File: config.mk
export PLATFORM = asap7
export DESIGN_NAME = afifo_wr_packer
export DESIGN_NICKNAME = d
export VERILOG_FILES = /design/src/rtl/afifo_wr_packer.sv
export SDC_FILE = /design/constraint.sdc
export NUM_CORES = 1
export LEC_CHECK = 0
export ABC_AREA = 1
export BUFFER_PORTS_ARGS = -buffer_cell BUFx2_ASAP7_75t_R
export CORE_MARGIN = 0.5
export CORE_UTILIZATION = 61
export CORNER = TC
export CTS_BUF_LIST = BUFx8_ASAP7_75t_R
export DETAILED_ROUTE_END_ITERATION = 7
export PLACE_DENSITY = 0.9
export RECOVER_POWER = 100
export SETUP_SLACK_MARGIN = 10.0
export SLEW_MARGIN = 20
export SYNTH_ARGS = -nofsm -noshare
export SYNTH_HDL_FRONTEND = slang
export SYNTH_SLANG_ARGS = --single-unit
File: constraint.sdc
# times in ps, capacitances in fF
create_clock -name wr_clk -period 400 [get_ports wr_clk]
set_input_delay 80 -clock wr_clk [delete_from_list [all_inputs] [get_ports wr_clk]]
set_output_delay 80 -clock wr_clk [all_outputs]
set_load 1 [all_outputs]
File: src/rtl/afifo_wr_packer.sv
// Write-side packer for the async FIFO: packs RATIO narrow lanes into one wide
// FIFO word {eop, cnt, lanes}, flushing short words on end-of-packet or idle timeout.
module afifo_wr_packer #(
  parameter int unsigned IWIDTH  = 8,
  parameter int unsigned RATIO   = 4,
  parameter int unsigned TIMEOUT = 0,
  localparam int unsigned CW     = $clog2(RATIO),
  localparam int unsigned FWIDTH = IWIDTH * RATIO + CW + 1
) (
  input  logic              wr_rst,
  input  logic              wr_clk,
  input  logic [IWIDTH-1:0] i_dat,
  input  logic              i_val,
  input  logic              i_eop,
  output logic              i_rdy,
  output logic [FWIDTH-1:0] fifo_data,
  output logic              fifo_req,
  input  logic              fifo_full
);

  localparam int unsigned AW  = IWIDTH * RATIO;
  localparam int unsigned IDW = (TIMEOUT > 0) ? $clog2(TIMEOUT + 1) : 1;
  localparam logic [CW-1:0]  LAST_LANE = CW'(RATIO - 1);
  localparam logic [IDW-1:0] IDLE_MAX  = IDW'(TIMEOUT);

  logic [AW-1:0]     asm_q, asm_d;
  logic [CW-1:0]     lane_q, lane_d;
  logic [IDW-1:0]    idle_q, idle_d;
  logic              out_vld_q, out_vld_d;
  logic [FWIDTH-1:0] out_q, out_d;
  logic              room;
  logic              acc;
  logic              load;
  logic [AW-1:0]     merged;

  // Output register can take a new word when empty or draining this cycle.
  assign room      = ~out_vld_q | ~fifo_full;
  assign i_rdy     = ~wr_rst & room;
  assign fifo_req  = out_vld_q & ~fifo_full;
  assign fifo_data = out_q;
  assign acc       = i_val & i_rdy;

  // Next-state: lane assembly, idle timeout flush, output register load/drain.
  always_comb begin
    asm_d     = asm_q;
    lane_d    = lane_q;
    idle_d    = idle_q;
    out_d     = out_q;
    out_vld_d = out_vld_q;
    load      = 1'b0;
    merged    = asm_q;
    merged[lane_q * IWIDTH +: IWIDTH] = i_dat;

    if (acc) begin
      idle_d = '0;
      if (lane_q == LAST_LANE || i_eop) begin
        load   = 1'b1;
        out_d  = {i_eop, lane_q, merged};
        asm_d  = '0;
        lane_d = '0;
      end else begin
        asm_d  = merged;
        lane_d = lane_q + CW'(1);
      end
    end else if (TIMEOUT > 0 && lane_q != '0) begin
      if (idle_q == IDLE_MAX) begin
        // Expired: flush once the output register is free, else hold saturated.
        if (room) begin
          load   = 1'b1;
          out_d  = {1'b0, lane_q - CW'(1), asm_q};
          asm_d  = '0;
          lane_d = '0;
          idle_d = '0;
        end
      end else begin
        idle_d = idle_q + IDW'(1);
      end
    end else begin
      idle_d = '0;
    end

    if (load) begin
      out_vld_d = 1'b1;
    end else if (fifo_req) begin
      out_vld_d = 1'b0;
    end
  end

  always_ff @(posedge wr_clk or posedge wr_rst) begin
    if (wr_rst) begin
      asm_q     <= '0;
      lane_q    <= '0;
      idle_q    <= '0;
      out_vld_q <= 1'b0;
      out_q     <= '0;
    end else begin
      asm_q     <= asm_d;
      lane_q    <= lane_d;
      idle_q    <= idle_d;
      out_vld_q <= out_vld_d;
      out_q     <= out_d;
    end
  end

endmodule

======== After elaboration in Yosys (flattened, before gate mapping) ========
Index checks and enable logic that the tools add are counted.
cells by class
  mux-type cells .......................... 7
  eq/ne operators ......................... 1
  shift operators ......................... 2
  $add $sub $neg .......................... 2
  reductions and logical operators ........ 3
  bitwise gates (word level) .............. 7
operator list
  operator                                               count
  negation 5 -> 34 bit                                   1
  variable shift 8 x 34 -> 32 bit, first input constant  1
  variable part select 8 x 34 -> 32 bit                  1
  bitwise mux 32 bit                                     1
  2-to-1 mux 32 bit                                      1
  2-to-1 mux 1 bit                                       4
  bitwise AND 1 bit                                      3
  NOT 1 bit                                              3
  adder 2 x 1 -> 2 bit, second input constant            1
  equality test 2 bit, second input constant             1
  2-to-1 mux 2 bit                                       1
  AND reduction 2 bit                                    1
  nonzero test 2 bit                                     1
  logical OR 1 bit                                       1
  OR 1 bit                                               1
word-level totals
  bits of input ports ..................... 13
  flip-flop bits (word level) ............. 70
  logic and storage cells ................. 26
  output and inout bits ................... 37

======== Logic depth before layout (Yosys ltp) ========
Gate-level depths: netlist of run 1.
  depth after elaboration ................. 6
  gate-level depth with buffers ........... 7
  gate-level depth less buffers ........... 6

======== Worst setup path after synthesis of run 1 ========
No wires, ideal clock.
  kind .................................... input to register
  start ................................... in wr_rst
  end ..................................... reg lane_q[1]
  path buffers ............................ 1
  arrival time ............................ 344.9 ps
  stages on the path ...................... 6
  required time ........................... 371.5 ps
  path slack .............................. 26.6 ps
  library setup time ...................... 28.5 ps
  cells stage by stage .................... INVx2 -> OAI21x1 -> NOR2x2 -> BUFx2 -> NAND2x1 -> AOI21x1
between the ends
  cells in the longest elaborated chain, start to end .. 3
ends and longest elaborated chain
  what                    RTL line  text
  start: declaration      10        input logic wr_rst,
  NOT 1 bit               38        assign i_rdy = ~wr_rst & room;
  bitwise AND 1 bit       38
  bitwise AND 1 bit       41        assign acc = i_val & i_rdy;
  end signal: assignment  98        lane_q <= lane_d;
  end: declaration        27        logic [CW-1:0] lane_q, lane_d;
Every way passes these cells.
A chain may end at the register's enable or synchronous reset.

======== Worst setup path in the final report of run 1 ========
  start ................................... reg out_vld_q
  end ..................................... reg out_q[19] (netlist: fifo_data[19])
between the ends
  cells in the longest elaborated chain, start to end .. 5
ends and longest elaborated chain
  what                           RTL line  text
  start: declaration             29        logic out_vld_q, out_vld_d;
  start signal: assignment       100       out_vld_q <= out_vld_d;
  NOT 1 bit                      37        assign room = ~out_vld_q | ~fifo_full;
  OR 1 bit                       37
  bitwise AND 1 bit              38
  bitwise AND 1 bit              41
  AND reduction 2 bit (no line)  --
  end signal: assignment         101       out_q <= out_d;
  end: declaration               30        logic [FWIDTH-1:0] out_q, out_d;
Every way passes these cells.

==> results of run 1 <==
==> cell families after synthesis <==
logic type	synth area share (%)
buf+inv	9.72
simple gates	25.5
compound gates	18.8
flops	45.9
other cells	0.0757
==> critical path, cell delays in order, from the launching register on <==
cell and delay, ps:
DFFASRHQNx1 78, INVx1 20, AOI21x1 35, NAND3x1 91, BUFx2 69, NOR2x1 22
NOR2x1 13
==> per-stage QoR <==
stage | utilization (%) | hold slack (ps) | setup WS, ps | std cells
after floorplan | - | 54.9 | 26.6 | 505
after global placement | 71.6 | 56.5 | 98.5 | 613
after detailed placement | 71.6 | 57.1 | 90.5 | 613
after CTS | 73.7 | 52.4 | 86.1 | 628
after global routing | 73.4 | 51.9 | 39.7 | 628
final | 73.4 | 52.3 | 49.4 | 628
==> per-layer routing <==
layer / track usage [%] / up-vias
M1: - / 1470
M2: 27.6 / 2043
M3: 24.4 / 291
M4: 2.12 / 39
M5: 2.60 / 0
M6: 0 / 0
M7: 0 / -
==> power by group through the flow <==
stage	clock, mW	combinational [mW]	sequential [mW]
finish	0.155	0.262	0.247
detailed placement	0	0.263	0.251
global route	0.162	0.277	0.250
floorplan	0	0.212	0.246
CTS	0.156	0.264	0.248
global placement	0	0.258	0.250
==> state kept, by name, indices dropped and copies added, names as in the netlist <==
name       flops
lane_q         2
out_vld_q      1
asm_q         32
fifo_data     35
==> cell type report <==
cell class,instances,area [sq um],share of cell area [%]
Inverter,84,3.70,5.52
Timing Repair Buffer,59,4.39,6.54
Multi-Input combinational cell,260,25.4,37.8
Sequential cell,70,26.5,39.6
Clock inverter,6,0.379,0.565
Clock buffer,9,1.57,2.35
Tap cell,70,2.04,3.04
Tie cell,70,3.06,4.57
==> worst max path at each step <==
stage                     slack, ps             to      start
after floorplan                  27      lane_q[1]     wr_rst
after global placement           98  fifo_data[27]  fifo_full
after detailed placement         91  fifo_data[31]  fifo_full
after CTS                        86          i_rdy  out_vld_q
after global routing             40  fifo_data[19]  out_vld_q
final                            49  fifo_data[19]  out_vld_q
==> layout by cell type (no fill, tap or decap) <==
cell type	synthesis	layout
INVx3	0	2
AND2x2	1	1
INVx1	80	84
NOR2x1	76	76
NAND3x1	2	3
OAI21x1	39	39
NAND2x1	81	82
BUFx8	0	9
NOR2x2	1	1
INVx2	4	3
DFFASRHQNx1	70	70
TIEHIx1	1	70
BUFx3	10	6
AOI21x1	42	42
BUFx2	7	53
AO21x1	16	16
INVx4	0	1
==> results.sh, run 1 <==
export IMPL_yosys_top_cells_area="DFFASRHQNx1 46%, NAND2x1 12%, NOR2x1 12%, AOI21x1 8.5%, OAI21x1 7.9%"
export IMPL_cts_root_buf="BUFx8"
export IMPL_start_util_pct=63.2
export IMPL_wirelength_m2_um=324
export IMPL_nets=567
export IMPL_cts_clk_slew_worst_paths_ps=15
export IMPL_drtAntennaViolNets=0
export IMPL_crit_type="reg2reg"
export IMPL_synthCells=436
export IMPL_grt_max_degree=71
export IMPL_crit_path_end_kind="flip-flop"
export IMPL_cts_hold_fix_buffers=0
export IMPL_dpl_instance_area_sq_um=65.4
export IMPL_fin_skew_ps=2.76
export IMPL_rows=35
export IMPL_synth_top_area_share_pct=45.9
export IMPL_r2r_start="out_vld_q"
export IMPL_worst_setup_path_start_kind="flip-flop"
export IMPL_power_share_clock_pct=23.4
export IMPL_yosysSeqAreaShare_pct=45.9
export IMPL_m4WireLength_um=135
export IMPL_yosysMostFrequentCell="NAND2x1"
export IMPL_worstPathMaxFanout=14
export IMPL_min_path_type="in2reg"
export IMPL_io_pins=50
export IMPL_wl_per_cell_um=1.59
export IMPL_die_w_um=10.7
export IMPL_place_hpwl_um=709
export IMPL_yosys_area_top_type="DFFASRHQNx1"
export IMPL_async_flop_share_pct=100
export IMPL_finalHoldViolCount=0
export IMPL_port_buffers=49
export IMPL_overflow=0
export IMPL_syn_avg_cell_area_sq_um=0.132
export IMPL_cts_htree_levels=3
export IMPL_p_seq_share_pct=37.2
export IMPL_grt_pass1_vias=3744
export IMPL_antennaDiodeCount=0
export IMPL_pwr_share_comb_pct=39.4
export IMPL_p_int_uw=403
export IMPL_clk_path_buf_depth=2
export IMPL_synth_area_sq_um=57.8
export IMPL_setup_viol=0
export IMPL_layout_drive_gt1_share_pct=13.6
export IMPL_die_h_um=10.7
export IMPL_vias=3843
export IMPL_cts_sinks=70
export IMPL_syn_to_final_growth_pct=16.1
export IMPL_synth_cell_type_count=18
export IMPL_fmax_mhz=2850
export IMPL_rsz0062_at_grt="false"
export IMPL_regToRegSetupSlack_ps=49
export IMPL_fin_area_sq_um=67.1
export IMPL_cts_setup_buffers=0
export IMPL_status="finished, final reports clean"
export IMPL_slew_viol_final=0
export IMPL_dr_wl_m3_um=513
export IMPL_p_sw_share_pct=39.3
export IMPL_yosys_register_bits=70
export IMPL_relSlewSlack_pct=4.17
export IMPL_clock_latency_ps=52
export IMPL_worstHoldPathCells=3
export IMPL_holdPathEnd="fifo_data[34]"
export IMPL_cts_tree="done"
export IMPL_tightest_slew_ps=307
export IMPL_grt_first_pass_wirelength_um=1690
export IMPL_ys_warn_count=1
export IMPL_gp_congestion=0.525
export IMPL_irDropWorstVdd_mv=3.59
export IMPL_finalPower_uw=665
export IMPL_setup_tns_ps=0
export IMPL_finalCriticalPeriod_ps=351
export IMPL_fin_crit_sh_pct=87.6
export IMPL_synthTopCellsByCount="81 x NAND2x1, 80 x INVx1, 76 x NOR2x1"
export IMPL_nFillCells=478
export IMPL_leakage_nw=41.7
export IMPL_drt_wl_total_um=1000
export IMPL_grtUsageTotal_pct=11.5
export IMPL_crit_required_ps=434
export IMPL_reg2reg_depth=6
export IMPL_ctsResizeCount=0
export IMPL_min_from="i_eop"
export IMPL_route_detailed_drc=0
export IMPL_cp_arrival_ps=384
export IMPL_die_area_sq_um=115
export IMPL_ys_flop_type="DFFASRHQNx1"
export IMPL_r2r_end="fifo_data[19]"
export IMPL_p_sw_uw=261
export IMPL_via_per_inst=6.12
export IMPL_topRoutingLayerUsed="M5"
export IMPL_drtIter0Drc=93
export IMPL_timing_max_cap_violations=0
export IMPL_dr_pass1_iters=4
export IMPL_cts_buffers=9
export IMPL_power_density_nw_per_um2=9910
export IMPL_coreArea_sq_um=91.3
Power figures use the tool's default switching activity.
==> run 2, diff against run 1 <==
- BUFFER_PORTS_ARGS: -buffer_cell BUFx2_ASAP7_75t_R -> -buffer_cell BUFx4_ASAP7_75t_R
==> results.sh, run 2 (synthesized netlist as in run 1, its figures left out) <==
export IMPL_finalPower_uw=695
export IMPL_tightest_slew_ps=305
export IMPL_die_area_sq_um=115
export IMPL_drt_wl_total_um=1000
export IMPL_r2r_start="lane_q[0]"
export IMPL_final_common_cell="INVx1"
export IMPL_critPathTopFamily="buffers and inverters"
export IMPL_rsz0062_at_grt="false"
export IMPL_path_depth=5
export IMPL_reg2reg_depth=5
export IMPL_wl_per_cell_um=1.60
export IMPL_critPathBufInv=2
export IMPL_fin_cells=628
export IMPL_largest_reg_flops=35
export IMPL_route_detailed_drc=0
export IMPL_nets=566
export IMPL_status="finished, final reports clean"
export IMPL_cts_setup_buffers=0
export IMPL_cts_root_buf="BUFx8"
export IMPL_layout_drive_gt1_share_pct=14.0
export IMPL_crit_path_start="lane_q[0]"
export IMPL_clk_path_buf_depth=2
export IMPL_relSlewSlack_pct=4.57
export IMPL_gp_congestion=0.528
export IMPL_antennaDiodeCount=0
export IMPL_timing_max_cap_violations=0
export IMPL_worst_setup_path_start_kind="flip-flop"
export IMPL_grtUsageTotal_pct=11.7
export IMPL_cts_clk_slew_worst_paths_ps=16
export IMPL_slew_viol_final=0
export IMPL_final_cell_mix="84 x INVx1, 81 x NAND2x1, 76 x NOR2x1"
export IMPL_crit_required_ps=445
export IMPL_grt_first_pass_wirelength_um=1680
export IMPL_finalHoldViolCount=0
export IMPL_min_from="fifo_data[34]"
export IMPL_crit_type="reg2reg"
export IMPL_clock_latency_ps=53
export IMPL_worstHoldPathCells=1
export IMPL_setup_tns_ps=0
export IMPL_place_hpwl_um=688
export IMPL_ctsResizeCount=0
export IMPL_grt_pass1_vias=3688
export IMPL_fmax_mhz=3000
export IMPL_via_per_inst=6.13
export IMPL_fin_crit_sh_pct=83.4
export IMPL_die_h_um=10.7
export IMPL_fin_skew_ps=3.17
export IMPL_max_stage_delay_ps=82
export IMPL_fin_area_sq_um=68.8
export IMPL_regToRegSetupSlack_ps=67
export IMPL_worstPathCellList="OAI21x1 -> BUFx2 -> INVx1 -> NAND2x2 -> OAI21x1"
export IMPL_cts_sinks=70
export IMPL_cts_tree="done"
export IMPL_crit_path_end_kind="flip-flop"
export IMPL_dpl_instance_area_sq_um=66.8
export IMPL_drtAntennaViolNets=0
export IMPL_start_util_pct=63.2
export IMPL_finalCriticalPeriod_ps=333
export IMPL_overflow=0
export IMPL_vias=3847
export IMPL_irDropWorstVdd_mv=3.46
export IMPL_final_core_util_pct=75.3
export IMPL_crit_path_frequent_cell="OAI21x1"
export IMPL_leakage_nw=44.7
export IMPL_worstPathMaxFanout=24
export IMPL_min_path_type="reg2reg"
export IMPL_coreArea_sq_um=91.3
export IMPL_cts_htree_levels=3
export IMPL_drtIter0Drc=57
export IMPL_cts_buffers=9
export IMPL_grt_max_degree=71
export IMPL_syn_to_final_growth_pct=19.1
export IMPL_setup_viol=0
export IMPL_power_density_nw_per_um2=10100
export IMPL_rows=35
export IMPL_io_pins=50
export IMPL_cts_hold_fix_buffers=0
export IMPL_cp_arrival_ps=378
export IMPL_die_w_um=10.7
export IMPL_dp_cells=612
export IMPL_slowest_stage="DFFASRHQNx1"
export IMPL_dr_pass1_iters=4
export IMPL_port_buffers=49
## run 2: cell count changes in the layout (fill, tap and decap cells not counted), sizes merged
cell  previous run  this run
INV             90        91
BUF             68        67
## run 2: final timing paths
check / to
setup / recovery: asm_q[21]
hold / removal: fifo_data[34]
setup reg to reg: asm_q[21]
hold reg to reg: fifo_data[34]
max in group asynchronous: asm_q[21]
min in group asynchronous: fifo_data[3]
## run 2: metal layers
metal / track usage [%] / routed length [um]
M2: 27.8 / 341
M3: 24.4 / 526
M4: 1.98 / 108
M5: 3.35 / 28
M6: 0 / 0
M7: 0 / 0
## run 2: layout make-up
class | instances | area [sq um]
flip-flops and latches | 70 | 26.5
well taps | 70 | 2.04
inverters | 84 | 3.69
multi-input cells | 260 | 25.6
repair buffers | 58 | 5.85
clock buffers | 9 | 1.57
clock inverters | 7 | 0.496
fillers | 484 | 22.5
tie cells | 70 | 3.06
## run 2: where the power goes
part	total (mW)	leakage (nW)	switching, mW	internal, mW
clock network	0.163	2.66	0.0799	0.0827
registers	0.245	11.5	0.0177	0.228
logic	0.287	30.6	0.170	0.116
total	0.695	44.7	0.268	0.427
## run 2: stage by stage
step                      setup WS [ps]  hold WS [ps]
after floorplan                    26.6          54.9
after CTS                          75.8          56.9
after global routing               56.6          55.1
after global placement             76.3          56.6
after detailed placement           72.9          57.3
final                              66.5          56.7
## run 2: worst reg2reg max path, stage delays in order (launching register included)
cell	delay, ps
DFFASRHQNx1	82
OAI21x1	37
BUFx2	59
INVx1	42
NAND2x2	79
OAI21x1	27
==> run 3, diff against run 2 <==
- CORE_UTILIZATION: 61 -> 55
- PLACE_DENSITY: 0.9 -> 0.86
- clock period: 400 -> 280 ps (I/O delays scaled with it)
==> results.sh, run 3 (synthesized netlist as in run 1, its figures left out) <==
export IMPL_cts_tree="done"
export IMPL_reg2reg_depth=4
export IMPL_vias=3843
export IMPL_layout_drive_gt1_share_pct=15.6
export IMPL_cts_root_buf="BUFx8"
export IMPL_crit_path_end_kind="flip-flop"
export IMPL_worst_setup_path_start_kind="flip-flop"
export IMPL_cts_buffers=9
export IMPL_leakage_nw=46.8
export IMPL_fmax_mhz=3750
export IMPL_cts_hold_fix_buffers=0
export IMPL_via_per_inst=6.02
export IMPL_cp_arrival_ps=302
export IMPL_dpl_instance_area_sq_um=67.9
export IMPL_die_area_sq_um=127
export IMPL_io_pins=50
export IMPL_coreArea_sq_um=102
export IMPL_grt_first_pass_wirelength_um=1710
export IMPL_grt_max_degree=71
export IMPL_drtIter0Drc=86
export IMPL_dr_pass1_iters=4
export IMPL_cts_clk_slew_worst_paths_ps=16
export IMPL_r2r_end="fifo_data[16]"
export IMPL_clk_path_buf_depth=2
export IMPL_wl_per_cell_um=1.60
export IMPL_nets=572
export IMPL_rsz0062_at_grt="true"
export IMPL_die_w_um=11.2
export IMPL_finalCriticalPeriod_ps=267
export IMPL_die_h_um=11.2
export IMPL_antennaDiodeCount=0
export IMPL_clock_latency_ps=53
export IMPL_finalHoldViolCount=0
export IMPL_nFillCells=550
export IMPL_start_util_pct=56.7
export IMPL_grt_pass1_vias=3783
export IMPL_min_path_type="in2reg"
export IMPL_status="finished, final reports clean"
export IMPL_overflow=0
export IMPL_gp_congestion=0.532
export IMPL_timing_max_cap_violations=0
export IMPL_holdPathEnd="fifo_data[34]"
export IMPL_grtUsageTotal_pct=10.7
export IMPL_rows=37
export IMPL_place_hpwl_um=719
export IMPL_drtAntennaViolNets=0
export IMPL_worstPathMaxFanout=34
export IMPL_fin_crit_sh_pct=95.3
export IMPL_relSlewSlack_pct=0.356
export IMPL_crit_required_ps=315
export IMPL_multi_input_area_sq_um=25.7
export IMPL_min_from="i_eop"
export IMPL_final_cell_mix="82 x INVx1, 79 x NAND2x1, 76 x NOR2x1"
export IMPL_worstHoldPathCells=3
export IMPL_syn_to_final_growth_pct=21.3
export IMPL_port_buffers=49
export IMPL_r2r_start="lane_q[1]"
export IMPL_fin_area_sq_um=70.1
export IMPL_largest_reg_flops=35
export IMPL_tightest_slew_ps=319
export IMPL_cts_sinks=70
export IMPL_cts_htree_levels=3
export IMPL_route_detailed_drc=0
export IMPL_holdWs_ps=32.6
export IMPL_regArea_sq_um=26.5
export IMPL_setup_tns_ps=0
export IMPL_regToRegSetupSlack_ps=13
export IMPL_crit_type="reg2reg"
export IMPL_setup_viol=0
export IMPL_slew_viol_final=0
export IMPL_final_common_cell="INVx1"
export IMPL_power_density_nw_per_um2=14400
export IMPL_drt_wl_total_um=1020
export IMPL_irDropWorstVdd_mv=4.97
export IMPL_fin_skew_ps=2.59
[run 3: cell types whose count changed in the layout (fill, tap and decap cells not counted), sizes merged]
cell	change
BUF	+6
[run 3: power breakdown]
group          switching [mW]  internal, mW  total [mW]
Sequential             0.0246         0.325       0.350
Clock                   0.121         0.121       0.242
Combinational           0.246         0.173       0.419
Total                   0.391         0.619        1.01
[run 3: worst max-delay path by stage]
stage	startpoint	to	slack, ps	cells after the start
2_1_floorplan	wr_rst	lane_q[1]	11	6
3_3_place_gp	lane_q[1]	asm_q[23]	12	7
3_5_place_dp	lane_q[1]	asm_q[23]	9	7
4_1_cts	lane_q[1]	fifo_data[22]	11	7
5_1_grt	lane_q[0]	fifo_data[16]	6	7
6_report	lane_q[1]	fifo_data[16]	13	4
[run 3: final cells by class]
class                   instances  area share [%]
clock buffers                   9            2.25
flip-flops and latches         70            37.9
multi-input cells             260            36.7
repair buffers                 64            9.61
clock inverters                 7           0.853
inverters                      84            5.29
tie cells                      70            4.37
well taps                      74            3.08
[run 3: routing by layer]
metal	global-route usage [%]	wire length (um)	vias to the layer above
M1	-	-	1480
M2	24.8	356	2098
M3	22.4	528	222
M4	1.78	101	43
M5	3.68	32	0
M6	0	0	0
M7	0	0	-
[run 3: what timing repair did]
item	4_1_cts	5_1_grt
setup buffers	0	1
pin swaps	0	1
endpoints found under the setup margin	1	28
resized for setup	1	4
[run 3: critical path, cell delays in order (launching register included)]
cell         delay [ps]
DFFASRHQNx1          70
OAI21x1              36
BUFx3                81
AOI21x1              30
NOR2x1               16
[run 3: metrics by stage]
step	cells	util [%]	total power, mW	setup slack, ps
detailed placement	621	66.6	0.773	9.01
floorplan	505	-	0.653	11.0
CTS	637	68.7	1.01	10.9
global route	638	68.7	1.05	6.39
global placement	621	66.6	0.766	12.5
finish	638	68.7	1.01	13.2
